==> src/rtl/fetch_pkg.sv <==
// Shared fetch definitions: address/instruction widths and the
// fetch sequencer state encoding, used by fetch_ctrl and decode.
package fetch_pkg;

    localparam int FETCH_AW = 10;
    localparam int FETCH_IW = 9;

    typedef enum logic [1:0] {
        IDLE   = 2'd0,
        RUN    = 2'd1,
        HALTED = 2'd2
    } fetch_state_t;

endpackage

==> src/rtl/fetch_ctrl.sv <==
// Instruction-fetch sequencer: owns the PC, reads the zero-wait
// instruction memory and presents one registered instruction to decode.
// Ports: clk, rst_n (async, active low); start, redirect/redirect_pc,
// halt control; im_addr/im_in memory read; instr/instr_pc/instr_valid/
// instr_ready decode handshake; busy, done, pc_wrap status.
import fetch_pkg::*;

module fetch_ctrl #(
    parameter int            AW       = FETCH_AW,
    parameter int            IW       = FETCH_IW,
    parameter logic [AW-1:0] START_PC = '0
) (
    input  logic          clk,
    input  logic          rst_n,
    input  logic          start,
    output logic [AW-1:0] im_addr,
    input  logic [IW-1:0] im_in,
    output logic [IW-1:0] instr,
    output logic [AW-1:0] instr_pc,
    output logic          instr_valid,
    input  logic          instr_ready,
    input  logic          redirect,
    input  logic [AW-1:0] redirect_pc,
    input  logic          halt,
    output logic          busy,
    output logic          done,
    output logic          pc_wrap
);

    localparam logic [AW-1:0] ONE = AW'(1);

    fetch_state_t  state, state_n;
    logic [AW-1:0] pc, pc_n;
    logic [IW-1:0] instr_n;
    logic [AW-1:0] instr_pc_n;
    logic          valid_n;
    logic          wrap_n;

    always_ff @(posedge clk or negedge rst_n) begin
        if (!rst_n) begin
            state       <= IDLE;
            pc          <= START_PC;
            instr       <= '0;
            instr_pc    <= '0;
            instr_valid <= 1'b0;
            pc_wrap     <= 1'b0;
        end else begin
            state       <= state_n;
            pc          <= pc_n;
            instr       <= instr_n;
            instr_pc    <= instr_pc_n;
            instr_valid <= valid_n;
            pc_wrap     <= wrap_n;
        end
    end

    always_comb begin
        state_n    = state;
        pc_n       = pc;
        instr_n    = instr;
        instr_pc_n = instr_pc;
        valid_n    = instr_valid;
        wrap_n     = pc_wrap;
        unique case (state)
            IDLE, HALTED: begin
                valid_n = 1'b0;
                if (start) begin
                    pc_n    = START_PC;
                    wrap_n  = 1'b0;
                    state_n = RUN;
                end
            end
            RUN: begin
                // Halt beats redirect: the PC stays at the halt point.
                if (halt) begin
                    valid_n = 1'b0;
                    state_n = HALTED;
                end else if (redirect) begin
                    pc_n    = redirect_pc;
                    valid_n = 1'b0;
                end else if (!instr_valid || instr_ready) begin
                    instr_n    = im_in;
                    instr_pc_n = pc;
                    valid_n    = 1'b1;
                    pc_n       = pc + ONE;
                    if (pc == '1) begin
                        wrap_n = 1'b1;
                    end
                end
            end
            default: begin
                state_n = IDLE;
                valid_n = 1'b0;
            end
        endcase
    end

    assign im_addr = pc;
    assign busy    = (state == RUN);
    assign done    = (state == HALTED);

endmodule
==> config.mk <==
export PLATFORM = ihp-sg13g2
export DESIGN_NAME = fetch_ctrl
export DESIGN_NICKNAME = d
export VERILOG_FILES = /design/src/rtl/fetch_pkg.sv /design/src/rtl/fetch_ctrl.sv
export SDC_FILE = /design/constraint.sdc
export NUM_CORES = 1
export LEC_CHECK = 0
export BUFFER_PORTS_ARGS = -buffer_cell sg13g2_buf_2
export CAP_MARGIN = 20
export CORE_AREA = 18 18 103 106
export CTS_BUF_LIST = sg13g2_buf_16
export DETAILED_ROUTE_END_ITERATION = 16
export DIE_AREA = 0 0 121 124
export GPL_TIMING_DRIVEN = 0
export PLACE_DENSITY = 0.68
export SLEW_MARGIN = 20
export SYNTH_ARGS = -nofsm -noshare
export SYNTH_HDL_FRONTEND = slang
export SYNTH_SLANG_ARGS = --single-unit
==> constraint.sdc <==
create_clock -name clk -period 1.5 [get_ports clk]
set_clock_uncertainty 0.15 [all_clocks]
set_input_delay 0.075 -clock clk [delete_from_list [all_inputs] [get_ports clk]]
set_output_delay 0.075 -clock clk [all_outputs]
set_load 0.03 [all_outputs]
Word-level counts from Yosys, hierarchy flattened
Cells that the tools add are included.
{ "classes": {"mux": 18, "n_reduce_logical": 9, "addsub": 1, "bitwise_logic": 2, "n_eq_ne": 11} }
{ "ops": {"columns": ["cell", "count"], "rows": [
  ["2-to-1 mux 10 bit", 4],
  ["one-hot mux 10 bit (2 select lines)", 1],
  ["adder 10 x 1 -> 10 bit, second input constant", 1],
  ["equality test 10 bit, second input constant", 1],
  ["2-to-1 mux 1 bit", 9],
  ["!= test 2 bit, second input constant", 4],
  ["AND reduction 4 bit", 2],
  ["AND reduction 6 bit", 1],
  ["2-to-1 mux 2 bit", 2],
  ["!= test 2 x 1 -> 1 bit, second input constant", 2],
  ["!= test 4 x 3 -> 1 bit, second input constant", 1],
  ["one-hot mux 2 bit (2 select lines)", 1],
  ["!= test 3 x 2 -> 1 bit, second input constant", 1],
  ["equality test 2 x 1 -> 1 bit, second input constant", 1],
  ["equality test 2 bit, second input constant", 1],
  ["logical NOT 2 bit", 1],
  ["NOT 1 bit", 2],
  ["one-hot mux 1 bit (2 select lines)", 1],
  ["AND reduction 2 bit", 1],
  ["nonzero test 2 bit", 1],
  ["OR reduction 2 bit", 1],
  ["logical NOT 1 bit", 1],
  ["logical OR 1 bit", 1]
]} }
{ "totals": {"register_bits": 33, "output_inout_bits": 33, "elab_cells": 47, "in_bits": 25} }

Depth between registers and ports, before layout
Gate-level depths: netlist of the first run.
{ "logic_depth": {"depth_word": 6, "depth_mapped": 7, "ltp_nobuf": 6} }

Worst setup path before layout of the first run
No wires, ideal clock.
{ "synth_timing": {"kind": "register to register", "from": "reg pc[2] (netlist: im_addr[2])", "to": "reg pc[9] (netlist: im_addr[9])", "path_stages_with_launch": 6, "n_path_buf": 0, "setup_time_ns": 0.126, "arrival_time_ns": 0.947, "path_slack_ns": 0.276, "period_less_slack_ns": 1.224, "path_cell_list": "dfrbpq_1 and4_1 and2_1 and4_1 nand2b_1 nand3_1"} }
{ "synth_via": {"elab_chain_cells": 5} }
{ "synth_lines": {"columns": ["element", "line", "rtl"], "rows": [
  ["start: declaration", "fetch_ctrl.sv:33", "logic [AW-1:0] pc, pc_n;"],
  ["start signal: assignment", "fetch_ctrl.sv:49", "pc <= pc_n;"],
  ["adder 10 x 1 -> 10 bit", "fetch_ctrl.sv:85", "pc_n = pc + ONE;"],
  ["2-to-1 mux 10 bit", "fetch_ctrl.sv:81", "end else if (!instr_valid || instr_ready) begin"],
  ["2-to-1 mux 10 bit", "fetch_ctrl.sv:78", "end else if (redirect) begin"],
  ["2-to-1 mux 10 bit", "fetch_ctrl.sv:75", "if (halt) begin"],
  ["one-hot mux 10 bit (2 select lines)", "fetch_ctrl.sv:64", "unique case (state)"]
]} }
Every way passes these cells. The select of a mux whose other input is x is not followed.
A chain may end at the register's enable or synchronous reset.

Worst setup path in the final report of the first run
{ "layout_timing": {"from": "reg state[1]", "to": "reg pc[2] (netlist: im_addr[2])"} }
{ "layout_via": {"elab_chain_cells": 4} }
{ "layout_lines": {"columns": ["element", "line", "rtl"], "rows": [
  ["start: declaration", "fetch_ctrl.sv:32", "fetch_state_t state, state_n;"],
  ["start signal: assignment", "fetch_ctrl.sv:48", "state <= state_n;"],
  ["equality test 2 bit / logical NOT 2 bit (equally long branches)", "fetch_ctrl.sv:64", null],
  ["OR reduction 2 bit", "fetch_ctrl.sv:64", null],
  ["!= test 2 bit (no line) / nonzero test 2 bit (equally long branches)", null, null],
  ["AND reduction 4 bit (no line)", null, null]
]} }
Parallel ways exist; a longest one is shown, timed or not.

==> results of run 1 <==
## worst paths after layout
check / from / end / slack (ns) / cells past startpoint
max: state[1]$_DFFE_PN0P_ / im_addr[2]$_DFFE_PN0P_ / 0.1 / 9
min: redirect_pc[6] / im_addr[6]$_DFFE_PN0P_ / 0.006 / 3
max reg2reg: state[1]$_DFFE_PN0P_ / im_addr[2]$_DFFE_PN0P_ / 0.1 / 9
min reg2reg: pc_wrap$_DFFE_PN0P_ / pc_wrap$_DFFE_PN0P_ / 0.13 / 2
max in group asynchronous: rst_n / instr_pc[8]$_DFFE_PN0P_ / 0.54 / 4
min in group asynchronous: rst_n / instr_pc[3]$_DFFE_PN0P_ / 0.10 / 2
## synth_stat cells
library cell	count
sg13g2_buf_1	2
sg13g2_buf_4	1
sg13g2_dfrbpq_1	33
sg13g2_nor2_1	13
sg13g2_nor2b_1	3
sg13g2_and2_1	3
sg13g2_nand3b_1	1
sg13g2_o21ai_1	16
sg13g2_nand2b_2	2
sg13g2_mux2_1	19
sg13g2_and4_1	3
sg13g2_inv_1	5
sg13g2_nand2_1	4
sg13g2_and3_1	1
sg13g2_a22oi_1	7
sg13g2_inv_2	1
sg13g2_a221oi_1	2
sg13g2_nand4_1	1
sg13g2_a21oi_1	5
sg13g2_nor3_2	2
sg13g2_nand3_1	3
sg13g2_buf_2	2
sg13g2_or2_1	1
sg13g2_nand2b_1	6
sg13g2_nor3_1	2
## cell families (layout without fill, tap and decap cells)
| family | Yosys count | count (layout) |
|---|---|---|
| buffers and inverters | 11 | 113 |
| AND/OR/NAND/NOR | 45 | 45 |
| multiplexers | 19 | 19 |
| flip-flops | 33 | 33 |
| AO/OA/AOI/OAI | 30 | 30 |
## cells in the final DEF, fill, tap and decap left out
master	netlist	final
sg13g2_a221oi_1	2	2
sg13g2_nand3_1	3	3
sg13g2_inv_2	1	1
sg13g2_buf_16	0	9
sg13g2_a21oi_1	5	5
sg13g2_dfrbpq_1	33	33
sg13g2_nor3_2	2	2
sg13g2_and2_1	3	3
sg13g2_nor3_1	2	2
sg13g2_buf_2	2	60
sg13g2_buf_1	2	11
sg13g2_nor2_1	13	13
sg13g2_and4_1	3	3
sg13g2_a22oi_1	7	7
sg13g2_or2_1	1	1
sg13g2_buf_4	1	3
sg13g2_o21ai_1	16	16
sg13g2_and3_1	1	1
sg13g2_dlygate4sd3_1	0	17
sg13g2_nand2_2	0	1
sg13g2_mux2_1	19	19
sg13g2_nand3b_1	1	1
sg13g2_nand4_1	1	1
sg13g2_nor2b_1	3	3
sg13g2_nand2b_2	2	2
sg13g2_inv_1	5	12
sg13g2_nand2_1	4	3
sg13g2_nand2b_1	6	6
## report_power, final
group	internal, mW	switching [mW]	total, mW
logic	0.346	0.478	0.823
clock network	0.883	0.319	1.20
registers	1.56	0.113	1.67
total	2.79	0.910	3.70
## flip-flops by register name, indices dropped and copies added, names as in the netlist
| signal | flops |
|---|---|
| pc_wrap | 1 |
| instr_pc | 10 |
| im_addr | 10 |
| state | 2 |
| instr_valid | 1 |
| instr | 9 |
## cell type report
cell class,count,area share [%]
plain buffers,5,1.146
inverters,6,0.8377
repair buffers,86,21.83
clock inverters,7,0.9259
flip-flops and latches,33,39.29
multi-input cells,94,26.06
clock buffers,9,9.921
## routing by layer
layer,share of wire (%),vias to the layer above
Metal5,0,-
Metal4,2.0,0
Metal3,45,23
Metal2,53,634
Metal1,-,722
## per-stage QoR
stage	setup WS [ns]	cell area (um2)	hold slack (ns)	cells	TNS [ns]
floorplan	0.2764	2767	-0.01915	138	0
global placement	0.1899	3275	0.06774	194	0
detailed placement	-0.07279	3355	0.07381	205	-0.3365
CTS	0.03560	4091	0.001251	239	0
global route	0.008179	4115	0.02115	240	0
finish	0.09892	4115	0.005505	240	0
## worst max-delay path, cell delays in order (launching register included)
cell and delay [ns]:
sg13g2_dfrbpq_1 0.17, sg13g2_nand2b_2 0.15, sg13g2_inv_2 0.08, sg13g2_nand2b_2 0.06, sg13g2_buf_2 0.13, sg13g2_o21ai_1 0.14, sg13g2_buf_4 0.14, sg13g2_buf_4 0.12
sg13g2_o21ai_1 0.08, sg13g2_o21ai_1 0.05
## what timing repair did
action,4_1_cts,5_1_grt
setup buffers,1,1
resized for setup,3,4
endpoints found under the hold margin,18,0
hold buffers,17,0
setup endpoints to repair,17,14
pin swaps,1,1
==> results.json, run 1 <==
{
  "number_of_warnings_issued_by_yosys": 1,
  "total_via_count_in_the_routed_design": 1379,
  "clock_pin_transition_on_the_worst_setup_and_hold_timing_paths_ns": 0.02,
  "die_width_um": 121,
  "mappedNetlistArea_um2": 2767,
  "vdd_ir_drop_max_v": 0.003451,
  "floorplan.die_area_um2": 15000,
  "unrepaired_setup_endpoints_after_global_routing": "no",
  "finalSetupViolations": 0,
  "floorplan.tapcells": 0,
  "cts_tree": "done",
  "groute.layer.metal2.usage_pct": 15.04,
  "post-route-drc-count": 0,
  "reported_leakage_power_nw": 239.0,
  "critPathArrivalTime_ns": 1.28,
  "synth_top_cells_by_area": "sg13g2_dfrbpq_1 (58%), sg13g2_mux2_1 (12%), sg13g2_o21ai_1 (5.2%)",
  "detail-route-antenna-nets": 0,
  "synth-xor-area-share_pct": 0,
  "antenna_found_initial": 0,
  "required_ns": 1.38,
  "htree_levels": 3,
  "pin_count": 58,
  "syn_area_per_cell_um2": 20.05,
  "synth_simple_gate_area_share_pct": 15.48,
  "min_path_type": "in2reg",
  "dominant_combinational_cell_family_by_area_after_synthesis": "simple AND/OR/NAND/NOR gates",
  "seqCellArea_um2": 1617,
  "synthesis.nets": 163,
  "hold_violations_final": 0,
  "drt_first_pass_iters": 4,
  "status": "finished clean",
  "post_synth_num_cell_types": 25,
  "metal2_length_um": 3490,
  "synthesis.instances": 138,
  "report.final.slew_viol_count": 0,
  "first_global_vias": 1448,
  "metal3_resource_use_gr_pct": 9.792,
  "synthDominantCellAreaShare_pct": 58.43,
  "timing.critical_path.fanout_max": 8,
  "max-cap-violations": 0,
  "clock-root-buffer": "sg13g2_buf_16",
  "grt_start_max_net_pins": 9,
  "gr-max-usage-layer": "Metal2",
  "initial_utilization_pct": 37.67,
  "postSynthRegisterBits": 33,
  "cp_capture_type": "flip-flop",
  "clockBufferDepth": 2,
  "worst_skew_pair.late_latency_ns": 0.16,
  "power.total_mw": 3.699,
  "port_buffers": 56,
  "layout-drive-gt1-share_pct": 32.50,
  "muxShareOfSynthArea_pct": 12.46,
  "grt_pass1_wl_um": 10000,
  "clock.fmax_ghz": 0.7137,
  "slew_headroom_pct": 88.04,
  "nFillCells": 381,
  "die_height_um": 124,
  "gr-usage-metal4_pct": 0,
  "dp_hpwl_um": 4845,
  "place.gp.congestion": 0.4858,
  "finalCoreUtilization_pct": 56.03,
  "synth_compound_gate_area_share_pct": 10.68,
  "cts_num_sinks": 33,
  "power_density_nw_per_um2": 898.9,
  "area_growth_pct": 48.72,
  "routed_wl_um": 6548,
  "wl_metal3_um": 2928,
  "worst_setup_path_start_kind": "flip-flop",
  "synth-seq-area-share_pct": 58.43,
  "layout_min_cycle_time_ns": 1.401,
  "dr.first_iter.drc_count": 75,
  "fin_nets": 260,
  "routed_wire_per_std_cell_um": 27.28,
  "drv_fanout": 0,
  "worst_slew_pin_slew_ns": 0.2998,
  "rows": 23,
  "n_antenna_cell": 0,
  "multiInputGateArea_um2": 1072,
  "final_worst_path_period_share_pct": 93.41,
  "synth_largest_area_cell": "sg13g2_dfrbpq_1",
  "routed-wl-metal4_um": 129,
  "post_drt_via_cell_ratio": 5.746,
  "core_area_um2": 7345,
  "grt_overflow_total": 0,
  "criticalPathCategory": "reg2reg",
  "groute.usage.overall_pct": 6.087,
  "numCtsBuffers": 9
}
(Power assumes the default switching activity.)
==> run 2: changes to the inputs <==
Clock period 1.5 ns to 1.69 ns, I/O delays scaled along.
==> results.json, run 2 (synthesized netlist as in run 1, its figures left out) <==
{
  "routed-wl-metal4_um": 185,
  "criticalPathCategory": "reg2reg",
  "most-common-layout-cells": "sg13g2_buf_2 (59), sg13g2_dfrbpq_1 (33), sg13g2_mux2_1 (19)",
  "seqCellArea_um2": 1617,
  "p_int_mw": 2.464,
  "rows": 23,
  "vdd_ir_drop_max_v": 0.003063,
  "final_worst_path_period_share_pct": 89.59,
  "dp_hpwl_um": 4845,
  "dpl_worst_slack_ns": 0.1172,
  "switching_share_pct": 24.51,
  "layout_commonest_cell": "sg13g2_buf_2",
  "clock_pin_transition_on_the_worst_setup_and_hold_timing_paths_ns": 0.02,
  "cp_capture_type": "flip-flop",
  "worst_slew_pin_slew_ns": 0.2871,
  "grt_overflow_total": 0,
  "status": "finished clean",
  "timing.critical_path.fanout_max": 8,
  "port_buffers": 56,
  "antenna_found_initial": 0,
  "n_antenna_cell": 0,
  "ff2ff_path_depth": 9,
  "first_global_vias": 1421,
  "cts_tree": "done",
  "power_density_nw_per_um2": 809.6,
  "min_path_type": "in2reg",
  "hold_violations_final": 0,
  "nFillCells": 386,
  "timing.hold.worst_path_depth": 3,
  "required_ns": 1.57,
  "unrepaired_setup_endpoints_after_global_routing": "no",
  "clockBufferDepth": 2,
  "power_frac_clock_pct": 32.7,
  "drv_fanout": 0,
  "fin_setup_tns_ns": 0,
  "dr.first_iter.drc_count": 65,
  "pin_count": 58,
  "fin_ws_ns": 0.1759,
  "initial_utilization_pct": 37.67,
  "grt_start_max_net_pins": 9,
  "slew_headroom_pct": 88.55,
  "numCtsBuffers": 9,
  "share_of_total_power_in_combinational_logic_pct": 21.8,
  "clock-root-buffer": "sg13g2_buf_16",
  "post_drt_via_cell_ratio": 5.749,
  "layout_min_cycle_time_ns": 1.514,
  "area_growth_pct": 45.71,
  "htree_levels": 3,
  "sequentialPowerShare_pct": 45.5,
  "die_height_um": 124,
  "place.gp.congestion": 0.4858,
  "detail-route-antenna-nets": 0,
  "report.final.slew_viol_count": 0,
  "worst_setup_path_start_kind": "flip-flop",
  "multiInputGateArea_um2": 1069,
  "groute.usage.overall_pct": 6.032,
  "finalSetupViolations": 0,
  "cts_post_setup_buffers_inserted": 0,
  "grt_pass1_wl_um": 9878,
  "metal2_length_um": 3343,
  "layout-drive-gt1-share_pct": 31.49,
  "die_width_um": 121,
  "total_via_count_in_the_routed_design": 1351,
  "clock.fmax_ghz": 0.6605,
  "worst_skew_pair.late_latency_ns": 0.16,
  "routed_wl_um": 6414,
  "floorplan.tapcells": 0,
  "switchingPower_mw": 0.7999,
  "drt_first_pass_iters": 4,
  "core_area_um2": 7345,
  "routed_wire_per_std_cell_um": 27.29,
  "max-cap-violations": 0,
  "cts_num_sinks": 33,
  "fin_nets": 255,
  "post-route-drc-count": 0,
  "wl_metal3_um": 2885,
  "reported_leakage_power_nw": 242.5,
  "critPathArrivalTime_ns": 1.39,
  "floorplan.die_area_um2": 15000
}
## run 2: cell types whose count changed in the layout (fill, tap and decap cells not counted)
cell                  before  now
sg13g2_dlygate4sd3_1      17   14
sg13g2_buf_4               3    1
sg13g2_buf_1              11   12
sg13g2_buf_2              60   59
sg13g2_nand2_1             3    4
sg13g2_nand2_2             1    0
## run 2: path summary, 6_finish.rpt
path,start,end,slack [ns]
worst max-delay path,state[1]$_DFFE_PN0P_,im_addr[2]$_DFFE_PN0P_,0.18
worst min-delay path,redirect_pc[8],im_addr[8]$_DFFE_PN0P_,0.002
worst max register to register,state[1]$_DFFE_PN0P_,im_addr[2]$_DFFE_PN0P_,0.18
worst min register to register,pc_wrap$_DFFE_PN0P_,pc_wrap$_DFFE_PN0P_,0.14
max in group asynchronous,rst_n,instr_pc[8]$_DFFE_PN0P_,0.72
min in group asynchronous,rst_n,instr_pc[3]$_DFFE_PN0P_,0.11
## run 2: repair_timing
| item | 4_1_cts | 5_1_grt |
|---|---|---|
| hold buffers | 14 | 0 |
| hold endpoints to repair | 14 | 0 |
| resized for setup | 0 | 1 |
| endpoints found under the setup margin | 0 | 3 |
## run 2: power by group through the flow
| stage | Combinational (mW) | Sequential [mW] | Clock (mW) |
|---|---|---|---|
| after floorplan | 0.216 | 1.68 | 0 |
| after global placement | 0.680 | 1.48 | 0 |
| after detailed placement | 0.695 | 1.49 | 0 |
| after CTS | 0.721 | 1.48 | 1.08 |
| after global routing | 0.766 | 1.51 | 1.12 |
| final | 0.713 | 1.48 | 1.07 |
## run 2: stage by stage
step | instances | utilization, % | cell area [um2] | power, mW | hold WS [ns]
detailed placement | 205 | 45.68 | 3355 | 2.184 | 0.08331
global placement | 194 | 44.59 | 3275 | 2.161 | 0.07724
finish | 235 | 54.89 | 4032 | 3.264 | 0.001769
CTS | 235 | 54.87 | 4030 | 3.286 | 0.003685
floorplan | 138 | - | 2767 | 1.896 | -0.009647
global route | 235 | 54.89 | 4032 | 3.387 | 0.02055
## run 2: layout make-up
| class | instances | area share, % |
|---|---|---|
| inverter | 6 | 0.8551 |
| clock inverter | 7 | 0.9451 |
| multi-input combinational | 94 | 26.51 |
| clock buffer | 9 | 10.13 |
| buffer | 5 | 1.170 |
| timing repair buffer | 81 | 20.30 |
| sequential | 33 | 40.10 |
## run 2: metal layers
| layer | share of wire, % | up-vias | track usage (%) |
|---|---|---|---|
| Metal1 | - | 713 | - |
| Metal2 | 52 | 607 | 14.83 |
| Metal3 | 45 | 31 | 9.768 |
| Metal4 | 2.9 | 0 | 0 |
| Metal5 | 0 | - | 0 |
## run 2: worst max-delay path: stages, from the launching register on
cell and delay, ns:
sg13g2_dfrbpq_1 0.17, sg13g2_nand2b_2 0.15, sg13g2_inv_2 0.08, sg13g2_nand2b_2 0.05, sg13g2_buf_1 0.16, sg13g2_o21ai_1 0.19
sg13g2_buf_4 0.15, sg13g2_buf_2 0.13, sg13g2_o21ai_1 0.09, sg13g2_o21ai_1 0.05
